<file path="src/rtl/rtc_cmd_pkg.sv">
// rtl/rtc_cmd_pkg.sv - shared opcodes, states, payload layout and BCD helpers for rtc_cmd_sched
package rtc_cmd_pkg;

  localparam int CLK_W        = 22;
  localparam int TMR_W        = 17;
  localparam int INIT_LSB     = 22;
  localparam int INIT_W       = 10;
  localparam int ALM_MASK_LSB = 24;
  localparam int ALM_MASK_W   = 6;
  localparam int RETRIG_BIT   = 30;
  localparam int EN_BIT       = 31;

  typedef enum logic [2:0] {
    OP_SET_CLOCK      = 3'd0,
    OP_SET_ALARM_CLK  = 3'd1,
    OP_SET_ALARM_DATE = 3'd2,
    OP_SET_TIMER      = 3'd3,
    OP_RD_CLOCK       = 3'd4,
    OP_RD_TIMER       = 3'd5,
    OP_ILL6           = 3'd6,
    OP_ILL7           = 3'd7
  } op_e;

  typedef enum logic [2:0] {
    ST_IDLE,
    ST_CHECK,
    ST_ISSUE,
    ST_SETTLE,
    ST_RESP
  } state_e;

  function automatic logic bcd_le(input logic [7:0] v, input logic [7:0] max);
    return (v[3:0] <= 4'd9) && (v[7:4] <= 4'd9) && (v <= max);
  endfunction

  // Clock layout is {hh[21:16], mm[15:8], ss[7:0]}.
  function automatic logic clock_ok(input logic [CLK_W-1:0] c);
    return bcd_le({2'b00, c[21:16]}, 8'h23) && bcd_le(c[15:8], 8'h59) && bcd_le(c[7:0], 8'h59);
  endfunction

endpackage

</file>
<file path="src/rtl/rtc_bcd_check.sv">
// rtl/rtc_bcd_check.sv - command payload validator; full BCD checks only when RTC_CMD_BCD_CHECK_EN is defined
module rtc_bcd_check
  import rtc_cmd_pkg::*;
(
  input  op_e         op_i,
  input  logic [31:0] data_i,
  output logic        valid_o
);

  logic unused_data;
  assign unused_data = ^data_i;

`ifdef RTC_CMD_BCD_CHECK_EN
  always_comb begin
    valid_o = 1'b0;
    case (op_i)
      OP_SET_CLOCK:      valid_o = clock_ok(data_i[CLK_W-1:0]);
      OP_SET_ALARM_CLK:  valid_o = clock_ok(data_i[CLK_W-1:0]) && (data_i[23:22] == 2'b00)
                                   && !data_i[RETRIG_BIT];
      OP_SET_ALARM_DATE: valid_o = bcd_le({2'b00, data_i[5:0]}, 8'h31) && (data_i[5:0] != 6'd0)
                                   && bcd_le({3'b000, data_i[12:8]}, 8'h12) && (data_i[12:8] != 5'd0);
      OP_SET_TIMER,
      OP_RD_CLOCK,
      OP_RD_TIMER:       valid_o = 1'b1;
      default:           valid_o = 1'b0;
    endcase
  end
`else
  assign valid_o = (op_i != OP_ILL6) && (op_i != OP_ILL7);
`endif

endmodule

</file>
<file path="src/rtl/rtc_cmd_sched.sv">
// rtl/rtc_cmd_sched.sv - round-robin command scheduler for the RTC core (BCD validation via RTC_CMD_BCD_CHECK_EN)
module rtc_cmd_sched
  import rtc_cmd_pkg::*;
#(
  parameter int NUM_REQ = 2
) (
  input  logic                   clk_i,
  input  logic                   rst_i,
  input  logic [NUM_REQ-1:0]     req_valid_i,
  input  logic [3*NUM_REQ-1:0]   req_op_i,
  input  logic [32*NUM_REQ-1:0]  req_data_i,
  output logic [NUM_REQ-1:0]     req_ready_o,
  output logic [NUM_REQ-1:0]     rsp_valid_o,
  output logic                   rsp_err_o,
  output logic [31:0]            rsp_data_o,
  output logic                   clock_update_o,
  output logic [CLK_W-1:0]       clock_o,
  output logic [INIT_W-1:0]      init_sec_cnt_o,
  output logic                   alarm_update_clock_o,
  output logic                   alarm_enable_o,
  output logic [ALM_MASK_W-1:0]  alarm_mask_o,
  output logic [CLK_W-1:0]       alarm_clock_o,
  output logic                   alarm_update_date_o,
  output logic [31:0]            alarm_date_o,
  output logic                   timer_update_o,
  output logic                   timer_enable_o,
  output logic                   timer_retrig_o,
  output logic [TMR_W-1:0]       timer_target_o,
  input  logic [CLK_W-1:0]       clock_i,
  input  logic [TMR_W-1:0]       timer_value_i,
  input  logic                   update_day_i
);

  localparam int IDX_W = (NUM_REQ > 1) ? $clog2(NUM_REQ) : 1;

  state_e                state_q, state_d;
  logic [IDX_W-1:0]      ptr_q, ptr_d, idx_q, idx_d;
  op_e                   op_q, op_d;
  logic [31:0]           data_q, data_d;
  logic                  err_q, err_d;
  logic [CLK_W-1:0]      clock_q, clock_d, alm_clk_q, alm_clk_d;
  logic [INIT_W-1:0]     init_sec_q, init_sec_d;
  logic                  alm_en_q, alm_en_d;
  logic [ALM_MASK_W-1:0] alm_mask_q, alm_mask_d;
  logic [31:0]           alm_date_q, alm_date_d;
  logic                  tmr_en_q, tmr_en_d, tmr_retrig_q, tmr_retrig_d;
  logic [TMR_W-1:0]      tmr_tgt_q, tmr_tgt_d;

  logic                  gnt_found;
  logic [IDX_W-1:0]      gnt_idx;
  logic                  cmd_ok;
  logic                  day_hold;

  rtc_bcd_check u_bcd_check (
    .op_i    (op_q),
    .data_i  (data_q),
    .valid_o (cmd_ok)
  );

  // Search starts just past the last winner so every requester gets a turn.
  always_comb begin
    int c;
    c         = 0;
    gnt_found = 1'b0;
    gnt_idx   = ptr_q;
    for (int i = 0; i < NUM_REQ; i++) begin
      c = int'(ptr_q) + 1 + i;
      if (c >= NUM_REQ) c = c - NUM_REQ;
      if (!gnt_found && req_valid_i[IDX_W'(c)]) begin
        gnt_found = 1'b1;
        gnt_idx   = IDX_W'(c);
      end
    end
  end

  // A clock write must not coincide with the core's own day rollover.
  assign day_hold = (op_q == OP_SET_CLOCK) && update_day_i;

  always_ff @(posedge clk_i or posedge rst_i) begin
    if (rst_i) begin
      state_q      <= ST_IDLE;
      ptr_q        <= IDX_W'(NUM_REQ - 1);
      idx_q        <= '0;
      op_q         <= OP_SET_CLOCK;
      data_q       <= '0;
      err_q        <= 1'b0;
      clock_q      <= '0;
      init_sec_q   <= '0;
      alm_en_q     <= 1'b0;
      alm_mask_q   <= '0;
      alm_clk_q    <= '0;
      alm_date_q   <= '0;
      tmr_en_q     <= 1'b0;
      tmr_retrig_q <= 1'b0;
      tmr_tgt_q    <= '0;
    end else begin
      state_q      <= state_d;
      ptr_q        <= ptr_d;
      idx_q        <= idx_d;
      op_q         <= op_d;
      data_q       <= data_d;
      err_q        <= err_d;
      clock_q      <= clock_d;
      init_sec_q   <= init_sec_d;
      alm_en_q     <= alm_en_d;
      alm_mask_q   <= alm_mask_d;
      alm_clk_q    <= alm_clk_d;
      alm_date_q   <= alm_date_d;
      tmr_en_q     <= tmr_en_d;
      tmr_retrig_q <= tmr_retrig_d;
      tmr_tgt_q    <= tmr_tgt_d;
    end
  end

  always_comb begin
    state_d      = state_q;
    ptr_d        = ptr_q;
    idx_d        = idx_q;
    op_d         = op_q;
    data_d       = data_q;
    err_d        = err_q;
    clock_d      = clock_q;
    init_sec_d   = init_sec_q;
    alm_en_d     = alm_en_q;
    alm_mask_d   = alm_mask_q;
    alm_clk_d    = alm_clk_q;
    alm_date_d   = alm_date_q;
    tmr_en_d     = tmr_en_q;
    tmr_retrig_d = tmr_retrig_q;
    tmr_tgt_d    = tmr_tgt_q;
    case (state_q)
      ST_IDLE: begin
        if (gnt_found) begin
          idx_d   = gnt_idx;
          ptr_d   = gnt_idx;
          op_d    = op_e'(req_op_i[3*gnt_idx +: 3]);
          data_d  = req_data_i[32*gnt_idx +: 32];
          err_d   = 1'b0;
          state_d = ST_CHECK;
        end
      end
      ST_CHECK: begin
        if (!cmd_ok) begin
          err_d   = 1'b1;
          state_d = ST_RESP;
        end else begin
          state_d = ST_ISSUE;
          // Fields land together with the first ISSUE cycle and then hold.
          case (op_q)
            OP_SET_CLOCK: begin
              clock_d    = data_q[CLK_W-1:0];
              init_sec_d = data_q[INIT_LSB +: INIT_W];
            end
            OP_SET_ALARM_CLK: begin
              alm_clk_d  = data_q[CLK_W-1:0];
              alm_mask_d = data_q[ALM_MASK_LSB +: ALM_MASK_W];
              alm_en_d   = data_q[EN_BIT];
            end
            OP_SET_ALARM_DATE: alm_date_d = data_q;
            OP_SET_TIMER: begin
              tmr_tgt_d    = data_q[TMR_W-1:0];
              tmr_retrig_d = data_q[RETRIG_BIT];
              tmr_en_d     = data_q[EN_BIT];
            end
            default: ;
          endcase
        end
      end
      ST_ISSUE:  if (!day_hold) state_d = ST_SETTLE;
      ST_SETTLE: state_d = ST_RESP;
      ST_RESP:   state_d = ST_IDLE;
      default:   state_d = ST_IDLE;
    endcase
  end

  always_comb begin
    req_ready_o          = '0;
    rsp_valid_o          = '0;
    rsp_err_o            = 1'b0;
    rsp_data_o           = '0;
    clock_update_o       = 1'b0;
    alarm_update_clock_o = 1'b0;
    alarm_update_date_o  = 1'b0;
    timer_update_o       = 1'b0;
    if (state_q == ST_IDLE && gnt_found && !rst_i) req_ready_o = NUM_REQ'(1) << gnt_idx;
    if (state_q == ST_ISSUE && !day_hold) begin
      clock_update_o       = (op_q == OP_SET_CLOCK);
      alarm_update_clock_o = (op_q == OP_SET_ALARM_CLK);
      alarm_update_date_o  = (op_q == OP_SET_ALARM_DATE);
      timer_update_o       = (op_q == OP_SET_TIMER);
    end
    if (state_q == ST_RESP) begin
      rsp_valid_o = NUM_REQ'(1) << idx_q;
      rsp_err_o   = err_q;
      if (op_q == OP_RD_CLOCK) rsp_data_o = {10'b0, clock_i};
      if (op_q == OP_RD_TIMER) rsp_data_o = {15'b0, timer_value_i};
    end
  end

  assign clock_o        = clock_q;
  assign init_sec_cnt_o = init_sec_q;
  assign alarm_enable_o = alm_en_q;
  assign alarm_mask_o   = alm_mask_q;
  assign alarm_clock_o  = alm_clk_q;
  assign alarm_date_o   = alm_date_q;
  assign timer_enable_o = tmr_en_q;
  assign timer_retrig_o = tmr_retrig_q;
  assign timer_target_o = tmr_tgt_q;

endmodule
</file>
<file path="config.mk">
export PLATFORM = asap7
export DESIGN_NAME = rtc_cmd_sched
export DESIGN_NICKNAME = d
export VERILOG_FILES = /design/src/rtl/rtc_cmd_pkg.sv /design/src/rtl/rtc_bcd_check.sv /design/src/rtl/rtc_cmd_sched.sv
export SDC_FILE = /design/constraint.sdc
export NUM_CORES = 1
export LEC_CHECK = 0
export BUFFER_PORTS_ARGS = -buffer_cell BUFx2_ASAP7_75t_R
export CAP_MARGIN = 15
export CORE_AREA = 1.2 1.2 17.1 17.3
export CORNER = WC
export DETAILED_ROUTE_END_ITERATION = 12
export DIE_AREA = 0 0 18.3 18.5
export PLACE_DENSITY = 0.73
export SKIP_LAST_GASP = 1
export SYNTH_ARGS = -nofsm -noshare
export SYNTH_HDL_FRONTEND = slang
export SYNTH_SLANG_ARGS = --single-unit
</file>
<file path="constraint.sdc">
# times in ps, capacitances in fF
create_clock -name clk_i -period 2570 [get_ports clk_i]
set_clock_uncertainty 10 [all_clocks]
set_input_delay 514 -clock clk_i [delete_from_list [all_inputs] [get_ports clk_i]]
set_output_delay 514 -clock clk_i [all_outputs]
set_load 2 [all_outputs]
</file>
==> qor.txt, run 1 <==
Max-slew violation count - 0
NumNets Final - 1278
Starting Density - 46.24%
Overall power - 0.3164 mW
Hold/Removal Path Class - flip-flop to flip-flop
Detailed-route via count - 8305
DIE HEIGHT - 18.50 um
Netlist cell types - 33
Reg2Reg Depth - 4
Fin crit period - 1246 ps
Final ANT Viol Nets - 0
Register bit total from synthesis - 153
Global-route wire length before repair - 4.120 mm
Share of layout cells above drive strength 1 - 43.45%
Net Switching - 0.1176 mW
Fin. Hold Viols - 0
Tot GR Track Use - 9.513%
Wire per inst - 2.049 um
Die area - 338.6 um2
Worst-Skew Late Latency - 124 ps
# clock sinks - 153
Total iterations of the first detailed-routing run - 4
# setup viols final - 0
Std cell rows - 59
Max Cap Viol - 0
Area of the multi-input gates - 45.82 um2
Post-cts gate resize count - 0
Longest Clk Path Bufs - 2
M3 wire len - 1.260 mm
Unrepaired setup endpoints after global routing - no
Syn Inst Count - 800
PortBufs - 255
Worst slew pin tran - 232.1 ps
CP Class - primary input to output pin
Fmax - 0.8024 GHz
Mean number of vias per cell - 6.418
M4 Wirelength - 297 um
Post-Syn Area - 116.6 um2
ANT cells - 0
Setup Buffers After CTS - 0
Internal power - 0.1974 mW
CTS tree - done
Fillers - 1425
Worst setup margin - 1324 ps
Seq/Total Area, Yosys - 49.76%
Synth-to-Final Area Change - 24.36%
Largest net degree at the start of global routing - 74
Peak supply drop - 886.6 uV
GRT overflow - 0
DP Worst Slack - 1323 ps
CORE AREA - 252.0 um2
Clock network fraction of total power - 15.8%
Detailed Route WL - 2.651 mm
Outcome - complete, no violations
Crit share post-route - 48.49%
M2 wire length - 959 um
Critical Path Source Type - primary input
Post-synth ARST share - 100.0%
Root buffer cell - BUFx4
Main synth FF type - DFFASRHQNx1
Num CTS Buffers - 17
IO Pins - 267
Sum Neg Setup Slack - 0 ps
Flop pwr share - 38.7%
Slew HR - 27.46%
WP data arrival - 722 ps
FF/Latch Area - 58.00 um2
Clock transition at path regs - 25 ps
Hold Buf Count CTS - 0
Sw Share - 37.17%
WHS Path Cells - 1
Logic pwr share - 45.6%
Data required time at the worst endpoint - 2046 ps
H-tree depth - 4
Gpl congestion - 0.5404
Inst Count DP - 1263
PwrDens - 2183 nW/um2
Vias in the first global route - 7680
Lkg Pwr - 1353 nW
DRC Markers - 0
Ys Warns - 1
DIE WIDTH - 18.30 um
Avg Synthesized Cell Area - 0.1457 um2
Dpl hpwl - 1.939 mm
Critical Path Fanout Max - 52
Critical path endpoint category - output pin
Cell Count, Final, Fillers Out - 1294
Starting DRT DRC Count - 134
final cells by class:
type                       count  area share [%]
tap                          118           2.374
timing repair buffer         266           13.45
inverter                     126           3.853
multi-input combinational    437           31.62
tie                          163           4.919
clock inverter                10          0.9959
sequential                   153           40.02
clock buffer                  21           2.776
sequential cells by signal, indices dropped and copies added, names as in the netlist, 3 cells and up:
name	flops
alarm_mask_o	6
alarm_clock_o	22
op_q	3
state_q	3
alarm_date_o	32
init_sec_cnt_o	10
clock_o	22
timer_target_o	17
data_q	32
synth_stat cells, types with 2 or more instances:
master	count	area, um2
DFFASRHQNx1	153	58.00
INVx1	126	5.511
OA21x2	114	11.63
NAND2x1	81	7.086
OAI21x1	67	7.815
BUFx2	55	4.010
AND2x2	43	3.762
OA211x2	33	3.849
AOI21x1	32	3.732
AO22x1	17	2.231
BUFx3	15	1.312
AND3x1	12	1.050
AND2x4	10	1.458
BUFx6f	9	1.312
NOR2x1	6	0.5249
AO21x1	4	0.3499
AND4x1	3	0.3062
AND4x2	2	0.2333
AND5x1	2	0.2333
OA22x2	2	0.2916
OR3x1	2	0.1750
metrics by stage:
step / util, % / instance area [um2] / hold WS (ps)
finish: 57.51 / 144.9 / 71.08
global route: 57.51 / 144.9 / 74.88
CTS: 57.51 / 144.9 / 71.88
detailed placement: 55.34 / 139.5 / 72.06
global placement: 55.34 / 139.5 / 71.42
floorplan: - / 123.6 / 68.85
path summary, 6_finish.rpt:
kind	startpoint	slack, ps	end
worst max-delay path	rst_i	1324	req_ready_o[0]
min in group asynchronous	rst_i	422	alarm_clock_o[7]
worst min-delay path	err_q	71	err_q
worst max register to register	op_q[2]	1941	alarm_date_o[12]
max in group asynchronous	rst_i	1850	ptr_q
worst min register to register	err_q	71	err_q
kinds of logic after synthesis:
family / Yosys count / synth area share [%]
other cells: 2 / 0.07506
simple gates: 166 / 13.39
flops: 153 / 49.76
xor+xnor: 2 / 0.2752
buf+inv: 208 / 10.85
compound gates: 269 / 25.66
cell usage in the layout, fill, tap and decap left out, drive strengths merged, types with 32 or more instances in the layout:
cell type	instances
NAND2	82
OAI21	67
AOI21	32
TIEHI	153
BUF	287
INV	134
OA21	114
DFFASRHQN	153
AND2	53
OA211	33
power by group through the flow:
stage | Sequential [mW] | Combinational, mW | Clock, mW
after floorplan | 0.114 | 0.122 | 0
final | 0.122 | 0.144 | 0.0499
after global routing | 0.125 | 0.153 | 0.0521
after detailed placement | 0.124 | 0.146 | 0
after global placement | 0.124 | 0.144 | 0
after CTS | 0.123 | 0.146 | 0.0504
layer usage:
layer | global-route usage (%) | up-vias | part of all wire, %
M1 | - | 3124 | -
M4 | 4.083 | 154 | 11
M2 | 20.82 | 4477 | 36
M6 | 0 | 0 | 0
M7 | 0 | - | 0
M5 | 3.309 | 0 | 5.0
M3 | 18.67 | 550 | 48
worst max-delay path: stages:
cell and delay [ps]:
BUFx2 29, INVx4 76, AND3x1 62, BUFx2 34
No activity file was read; power rests on OpenSTA's default activity.
==> run 2: changes to the inputs <==
--- a/config.mk
+++ b/config.mk
@@ -5,13 +5,14 @@
 export SDC_FILE = /design/constraint.sdc
 export NUM_CORES = 1
 export LEC_CHECK = 0
+export ABC_AREA = 1
 export BUFFER_PORTS_ARGS = -buffer_cell BUFx2_ASAP7_75t_R
 export CAP_MARGIN = 15
-export CORE_AREA = 1.2 1.2 17.1 17.3
+export CORE_AREA = 1.2 1.2 18 18.2
 export CORNER = WC
 export DETAILED_ROUTE_END_ITERATION = 12
-export DIE_AREA = 0 0 18.3 18.5
-export PLACE_DENSITY = 0.73
+export DIE_AREA = 0 0 19.2 19.4
+export PLACE_DENSITY = 0.75
 export SKIP_LAST_GASP = 1
 export SYNTH_ARGS = -nofsm -noshare
 export SYNTH_HDL_FRONTEND = slang
==> constraint.sdc (replaced) <==
# times in ps, capacitances in fF
create_clock -name clk_i -period 1120 [get_ports clk_i]
set_clock_uncertainty 10 [all_clocks]
set_input_delay 224 -clock clk_i [delete_from_list [all_inputs] [get_ports clk_i]]
set_output_delay 224 -clock clk_i [all_outputs]
set_load 2 [all_outputs]
==> qor.txt, run 2 <==
Reg2Reg Depth - 7 (+3)
Cell with the most instances after synthesis - OAI21x1
Post-cts gate resize count - 0 (unchanged)
ANT cells - 0 (unchanged)
Hold path start - data_q[22]
Adder-cell share of the synthesized area - 0% (unchanged)
DIE HEIGHT - 19.40 um (+4.9%)
Num CTS Buffers - 17 (unchanged)
Share of layout cells above drive strength 1 - 28.11% (-15 points)
Worst hold slack - 76.23 ps (+5.151 ps)
Critical path endpoint category - output pin
CORE AREA - 280.2 um2 (+11%)
Worst-Skew Late Latency - 126 ps (+2 ps)
Std cell rows - 62 (+5.1%)
Largest net degree at the start of global routing - 82 (+11%)
Max Cap Viol - 0 (unchanged)
PortBufs - 255 (unchanged)
Mean number of vias per cell - 6.799 (+5.9%)
Synth-to-Final Area Change - 22.11%
Crit share post-route - 71.13%
Outcome - complete, no violations
Register bit total from synthesis - 153 (unchanged)
Tot GR Track Use - 10.28% (+0.76 points)
GR Layer Usage M3 - 20.28% (+1.6 points)
Die area - 372.5 um2 (+10%)
Seq/Total Area, Yosys - 44.74% (-5.0 points)
Root buffer cell - BUFx4
Critical Path Fanout Max - 23 (-56%)
Fmax - 1.255 GHz
Final Cell Area - 158.3 um2 (+9.2%)
Yosys top cell area share - 44.74% (-5.0 points)
# setup viols final - 0 (unchanged)
Post-synth ARST share - 100.0% (unchanged)
CP max stage delay - 99 ps (+23 ps)
Starting Density - 46.26% (about the same)
Reg2reg end - init_sec_cnt_o[2]
Routing usage on M4 - 3.550% (-0.53 points)
Busiest layer in global routing - M2
Crit-path slowest cell - INVx3
Dpl hpwl - 2.289 mm (+18%)
Post-synth top cells - 297 x OAI21x1, 155 x INVx1, 153 x DFFASRHQNx1, 63 x BUFx2, 52 x AOI21x1
NumNets Final - 1379 (+7.9%)
Main synth FF type - DFFASRHQNx1
Detailed-route via count - 9526 (+15%)
Fin crit period - 796.7 ps
Post-synthesis compound-gate area fraction - 31.67% (+6.0 points)
CTS tree - done
Netlist cell types - 26 (-21%)
Largest family of logic cells by synthesized area - compound AO/OA/AOI/OAI gates
WHS Path Cells - 1 (unchanged)
Worst slew pin tran - 273.3 ps (+41.18 ps)
Most frequent cells in the layout - 297 x OAI21x1, 268 x BUFx2, 153 x INVx1, 153 x DFFASRHQNx1, 153 x TIEHIx1
IO Pins - 267 (unchanged)
Synth area leaders - DFFASRHQNx1 45%, OAI21x1 27%, INVx1 5.2%
Longest Clk Path Bufs - 2 (unchanged)
Max-slew violation count - 0 (unchanged)
Critical Path Source Type - primary input
Starting DRT DRC Count - 211 (+57%)
Post-Syn Area - 129.6 um2 (+11%)
Synth area leader - DFFASRHQNx1
Unrepaired setup endpoints after global routing - no
Sum Neg Setup Slack - 0 ps (unchanged)
DIE WIDTH - 19.20 um (+4.9%)
Slew HR - 14.59% (-13 points)
Post-synthesis xor/xnor area fraction - 0.1237% (-0.15 points)
Commonest non-fill, non-tap cell in the layout - OAI21x1
GRT overflow - 0 (unchanged)
Global-route wire length before repair - 4.832 mm (+17%)
CP Class - primary input to output pin
Placed cell area - 153.0 um2 (+9.7%)
R2R Setup Slk - 436 ps (-1506 ps)
Hold endpoint - alarm_date_o[22]
Total iterations of the first detailed-routing run - 4 (unchanged)
Simple-gate area share of the yosys netlist - 12.10% (-1.3 points)
Fin. Hold Viols - 0 (unchanged)
Final ANT Viol Nets - 0 (unchanged)
# clock sinks - 153 (unchanged)
Crit path max-delay family - buffers and inverters
Hold/Removal Path Class - flip-flop to flip-flop
Worst path buffer plus inverter count - 3 (unchanged)
Avg Synthesized Cell Area - 0.1432 um2 (-1.7%)
Vias in the first global route - 8837 (+15%)
Wire per inst - 2.241 um (+9.4%)
Critical-path cell list - BUFx3, INVx3, NOR2x1, AND3x1, BUFx2
Peak supply drop - 1420 uV (+60%)
Setup Buffers After CTS - 0 (unchanged)
Gpl congestion - 0.5538 (+2.5%)
WP data arrival - 563 ps (-160 ps)
Worst reg2reg startpoint - op_q[2]
M2 usage - 22.87% (+2.0 points)
H-tree depth - 4 (unchanged)
Data required time at the worst endpoint - 886 ps (-1160 ps)
Lkg Pwr - 1466 nW (+8.4%)
Detailed Route WL - 3.139 mm (+18%)
Ys Warns - 1 (unchanged)
PwrDens - 4896 nW/um2 (+120%)
Hold Buf Count CTS - 0 (unchanged)
Syn Inst Count - 905 (+13%)
DRC Markers - 0 (unchanged)
Clock transition at path regs - 23 ps (-2 ps)
## run 2: cell count changes in the layout (fill, tap and decap cells not counted), sizes merged, moves of 5 or more
| cell | change |
|---|---|
| INV | +34 |
| OA211 | -32 |
| NAND3 | +37 |
| OA21 | -114 |
| NOR2 | +5 |
| AO22 | -17 |
| BUF | +10 |
| AOI21 | +20 |
| AND2 | -50 |
| AND4 | -5 |
| OR2 | +34 |
| OAI21 | +230 |
| NAND2 | -37 |
## run 2: worst register-to-register path, stage by stage (launching register included)
cell and delay, ps:
DFFASRHQNx1 117, AND2x2 53, NAND2x1 75, BUFx3 126, INVx2 44, NAND2x2 82, BUFx2 126, OAI21x1 37
## run 2: cell type report
cell class / count / area [um2]
tap: 124 / 3.616
inverter: 159 / 7.144
clock buffer: 22 / 4.097
tie: 163 / 7.130
clock inverter: 9 / 0.7873
multi-input combinational: 496 / 56.91
timing repair buffer: 275 / 20.62
sequential: 153 / 58.00
fill: 1564 / 121.9
## run 2: stage by stage
stage	setup slack [ps]	total power, mW	utilization, %	std cells
after floorplan	190.8	0.5851	-	1066
after global placement	328.5	0.6632	54.59	1369
after detailed placement	326.5	0.6687	54.59	1369
after CTS	324.5	0.7795	56.33	1400
after global routing	307.4	0.8080	56.49	1401
final	323.3	0.7750	56.49	1401
## run 2: worst max-delay path by stage
stage,end,start,cells past startpoint,slack (ps)
after CTS,req_ready_o[0],req_valid_i[0],5,325
after floorplan,req_ready_o[0],rst_i,2,191
after global placement,req_ready_o[0],req_valid_i[0],5,329
after global routing,req_ready_o[0],req_valid_i[0],5,307
final,req_ready_o[0],req_valid_i[0],5,323
after detailed placement,req_ready_o[0],req_valid_i[0],5,326
## run 2: logic make-up after synthesis
kind of cell / Yosys count
AND/OR/NAND/NOR: 143
buffers and inverters: 254
flip-flops: 153
AO/OA/AOI/OAI: 352
other: 2
XOR/XNOR: 1
## run 2: layer usage
| metal | routed length, um | share of wire, % | vias up |
|---|---|---|---|
| M7 | 0 | 0 | - |
| M6 | 0 | 0 | 0 |
| M5 | 184 | 5.9 | 0 |
| M4 | 372 | 12 | 177 |
| M3 | 1516 | 48 | 676 |
| M2 | 1066 | 34 | 5245 |
| M1 | - | - | 3428 |
## run 2: power breakdown
part | internal, mW | switching (mW) | leakage (nW) | total, mW
clock network | 0.0619 | 0.0500 | 95.9 | 0.112
registers | 0.211 | 0.0451 | 335 | 0.256
logic | 0.137 | 0.269 | 1040 | 0.407
==> run 3: changes to the inputs <==
--- a/config.mk
+++ b/config.mk
@@ -5,14 +5,14 @@
 export SDC_FILE = /design/constraint.sdc
 export NUM_CORES = 1
 export LEC_CHECK = 0
-export ABC_AREA = 1
+export ABC_AREA = 0
 export BUFFER_PORTS_ARGS = -buffer_cell BUFx2_ASAP7_75t_R
 export CAP_MARGIN = 15
-export CORE_AREA = 1.2 1.2 18 18.2
+export CORE_AREA = 1.2 1.2 17.1 17.3
 export CORNER = WC
 export DETAILED_ROUTE_END_ITERATION = 12
-export DIE_AREA = 0 0 19.2 19.4
-export PLACE_DENSITY = 0.75
+export DIE_AREA = 0 0 18.3 18.5
+export PLACE_DENSITY = 0.73
 export SKIP_LAST_GASP = 1
 export SYNTH_ARGS = -nofsm -noshare
 export SYNTH_HDL_FRONTEND = slang
==> constraint.sdc (replaced) <==
# times in ps, capacitances in fF
create_clock -name clk_i -period 780 [get_ports clk_i]
set_clock_uncertainty 10 [all_clocks]
set_input_delay 156 -clock clk_i [delete_from_list [all_inputs] [get_ports clk_i]]
set_output_delay 156 -clock clk_i [all_outputs]
set_load 2 [all_outputs]
==> qor.txt, run 3 (synthesized netlist as in run 1, its figures left out) <==
# clock sinks - 153 (unchanged)
Starting Density - 46.24% (about the same)
# setup viols final - 0 (unchanged)
CORE AREA - 252.0 um2 (-10%)
ANT cells - 0 (unchanged)
NumNets Final - 1278 (-7.3%)
Worst-Skew Late Latency - 124 ps (-2 ps)
Starting DRT DRC Count - 137 (-35%)
Root buffer cell - BUFx4
WP data arrival - 543 ps (-20 ps)
Critical Path Fanout Max - 22 (-4.3%)
Wire per inst - 2.046 um (-8.7%)
Longest Clk Path Bufs - 2 (unchanged)
DRC Markers - 0 (unchanged)
Hold/Removal Path Class - primary input to async pin
Detailed Route WL - 2.648 mm (-16%)
Post-cts gate resize count - 0 (unchanged)
Hold Buf Count CTS - 0 (unchanged)
Worst reg2reg startpoint - op_q[2]
CTS tree - done
Share of layout cells above drive strength 1 - 43.45% (+15 points)
Data required time at the worst endpoint - 614 ps (-272 ps)
DIE WIDTH - 18.30 um (-4.7%)
Std cell rows - 59 (-4.8%)
Slew HR - 21.06% (+6.5 points)
Setup Buffers After CTS - 0 (unchanged)
Peak supply drop - 2630 uV (+85%)
Worst path buffer plus inverter count - 1 (-2)
DIE HEIGHT - 18.50 um (-4.6%)
GRT overflow - 0 (unchanged)
Detailed-route via count - 8364 (-12%)
H-tree depth - 4 (unchanged)
Max Cap Viol - 0 (unchanged)
Max-slew violation count - 0 (unchanged)
Clock transition at path regs - 26 ps (+2 ps)
Fin. Hold Viols - 0 (unchanged)
M3 wire len - 1.238 mm (-18%)
Final core utilization - 57.68% (+1.2 points)
CP max stage delay - 151 ps (+51 ps)
Commonest non-fill, non-tap cell in the layout - BUFx2
Uppermost routed layer - M5
PortBufs - 255 (unchanged)
Gpl congestion - 0.5342 (-3.5%)
Critical Path Source Type - flip-flop
Unrepaired setup endpoints after global routing - no
Crit-path slowest cell - DFFASRHQNx1
Total iterations of the first detailed-routing run - 4 (unchanged)
Critical-path cell list - NAND2x2, NOR2x1, AO22x1, AND2x2, BUFx2
Crit. Startpoint - op_q[1]
Largest net degree at the start of global routing - 70 (-15%)
PwrDens - 7127 nW/um2 (+46%)
Mean number of vias per cell - 6.464 (-4.9%)
Tot GR Track Use - 9.476% (-0.80 points)
Global-route wire length before repair - 4.143 mm (-14%)
Sum Neg Setup Slack - 0 ps (unchanged)
Die area - 338.6 um2 (-9.1%)
Fin crit period - 709.0 ps
Num CTS Buffers - 17 (unchanged)
IO Pins - 267 (unchanged)
Lkg Pwr - 1358 nW (-7.3%)
Critical path endpoint category - output pin
Final ANT Viol Nets - 0 (unchanged)
Fmax - 1.410 GHz
M2 wire length - 986 um (-7.5%)
CP Class - flip-flop to output pin
Most frequent cells in the layout - 259 x BUFx2, 153 x DFFASRHQNx1, 153 x TIEHIx1
Outcome - complete, no violations
Crit path max-delay family - simple AND/OR/NAND/NOR gates
Dpl hpwl - 1.939 mm (-15%)
Vias in the first global route - 7925 (-10%)
M4 Wirelength - 312 um (-16%)
Crit share post-route - 90.90%
Worst slew pin tran - 252.6 ps (-20.71 ps)
Synth-to-Final Area Change - 24.74%
run 3: cell types whose count changed in the layout (fill, tap and decap cells not counted), sizes merged, moves of 5 or more:
cell and change:
AO22 +17, OR2 -34, INV -33, NAND3 -37, BUF -13, AOI21 -20, AND4 +5, OA21 +114
NAND2 +37, AND2 +50, OAI21 -230, OA211 +32, NOR2 -5
run 3: power by group:
group          internal, mW  switching (mW)
combinational         0.233           0.239
clock                0.0826          0.0777
sequential            0.327          0.0746
run 3: metal layers:
| metal | GRT usage (%) | up-vias |
|---|---|---|
| M7 | 0 | - |
| M4 | 4.174 | 137 |
| M6 | 0 | 0 |
| M2 | 20.97 | 4526 |
| M1 | - | 3124 |
| M3 | 18.64 | 577 |
| M5 | 2.856 | 0 |
run 3: metrics by stage:
stage          total power [mW]  setup WS [ps]  instance area [um2]  std cells  hold slack [ps]
2_1_floorplan            0.7744          111.0                123.6        961            68.85
3_3_place_gp             0.8796          206.8                139.6       1263            72.87
3_5_place_dp             0.8856          202.6                139.6       1263            73.77
4_1_cts                   1.045          68.55                145.4       1294            48.79
5_1_grt                   1.080          44.07                145.4       1294            44.84
6_report                  1.036          71.01                145.4       1294            45.45
run 3: final timing paths:
kind | slack, ps | end | depth (start not counted)
setup / recovery | 71 | rsp_data_o[10] | 5
hold / removal | 45 | alarm_date_o[12] | 2
setup reg to reg | 235 | alarm_clock_o[2] | 4
hold reg to reg | 73 | err_q | 1
max in group asynchronous | 474 | ptr_q | 3
min in group clk_i | 73 | err_q | 1
run 3: final cells by class:
class	count	area, um2
clock inverter	13	2.202
clock buffer	18	3.543
multi-input combinational	437	45.82
fill	1433	106.7
tie	163	7.130
sequential	153	58.00
tap	118	3.441
timing repair buffer	266	19.64
inverter	126	5.613
run 3: worst reg2reg max path: stages (launching register included):
cell and delay, ps:
DFFASRHQNx1 149, AND2x2 60, AND5x2 153, BUFx6f 91
OA21x2 49
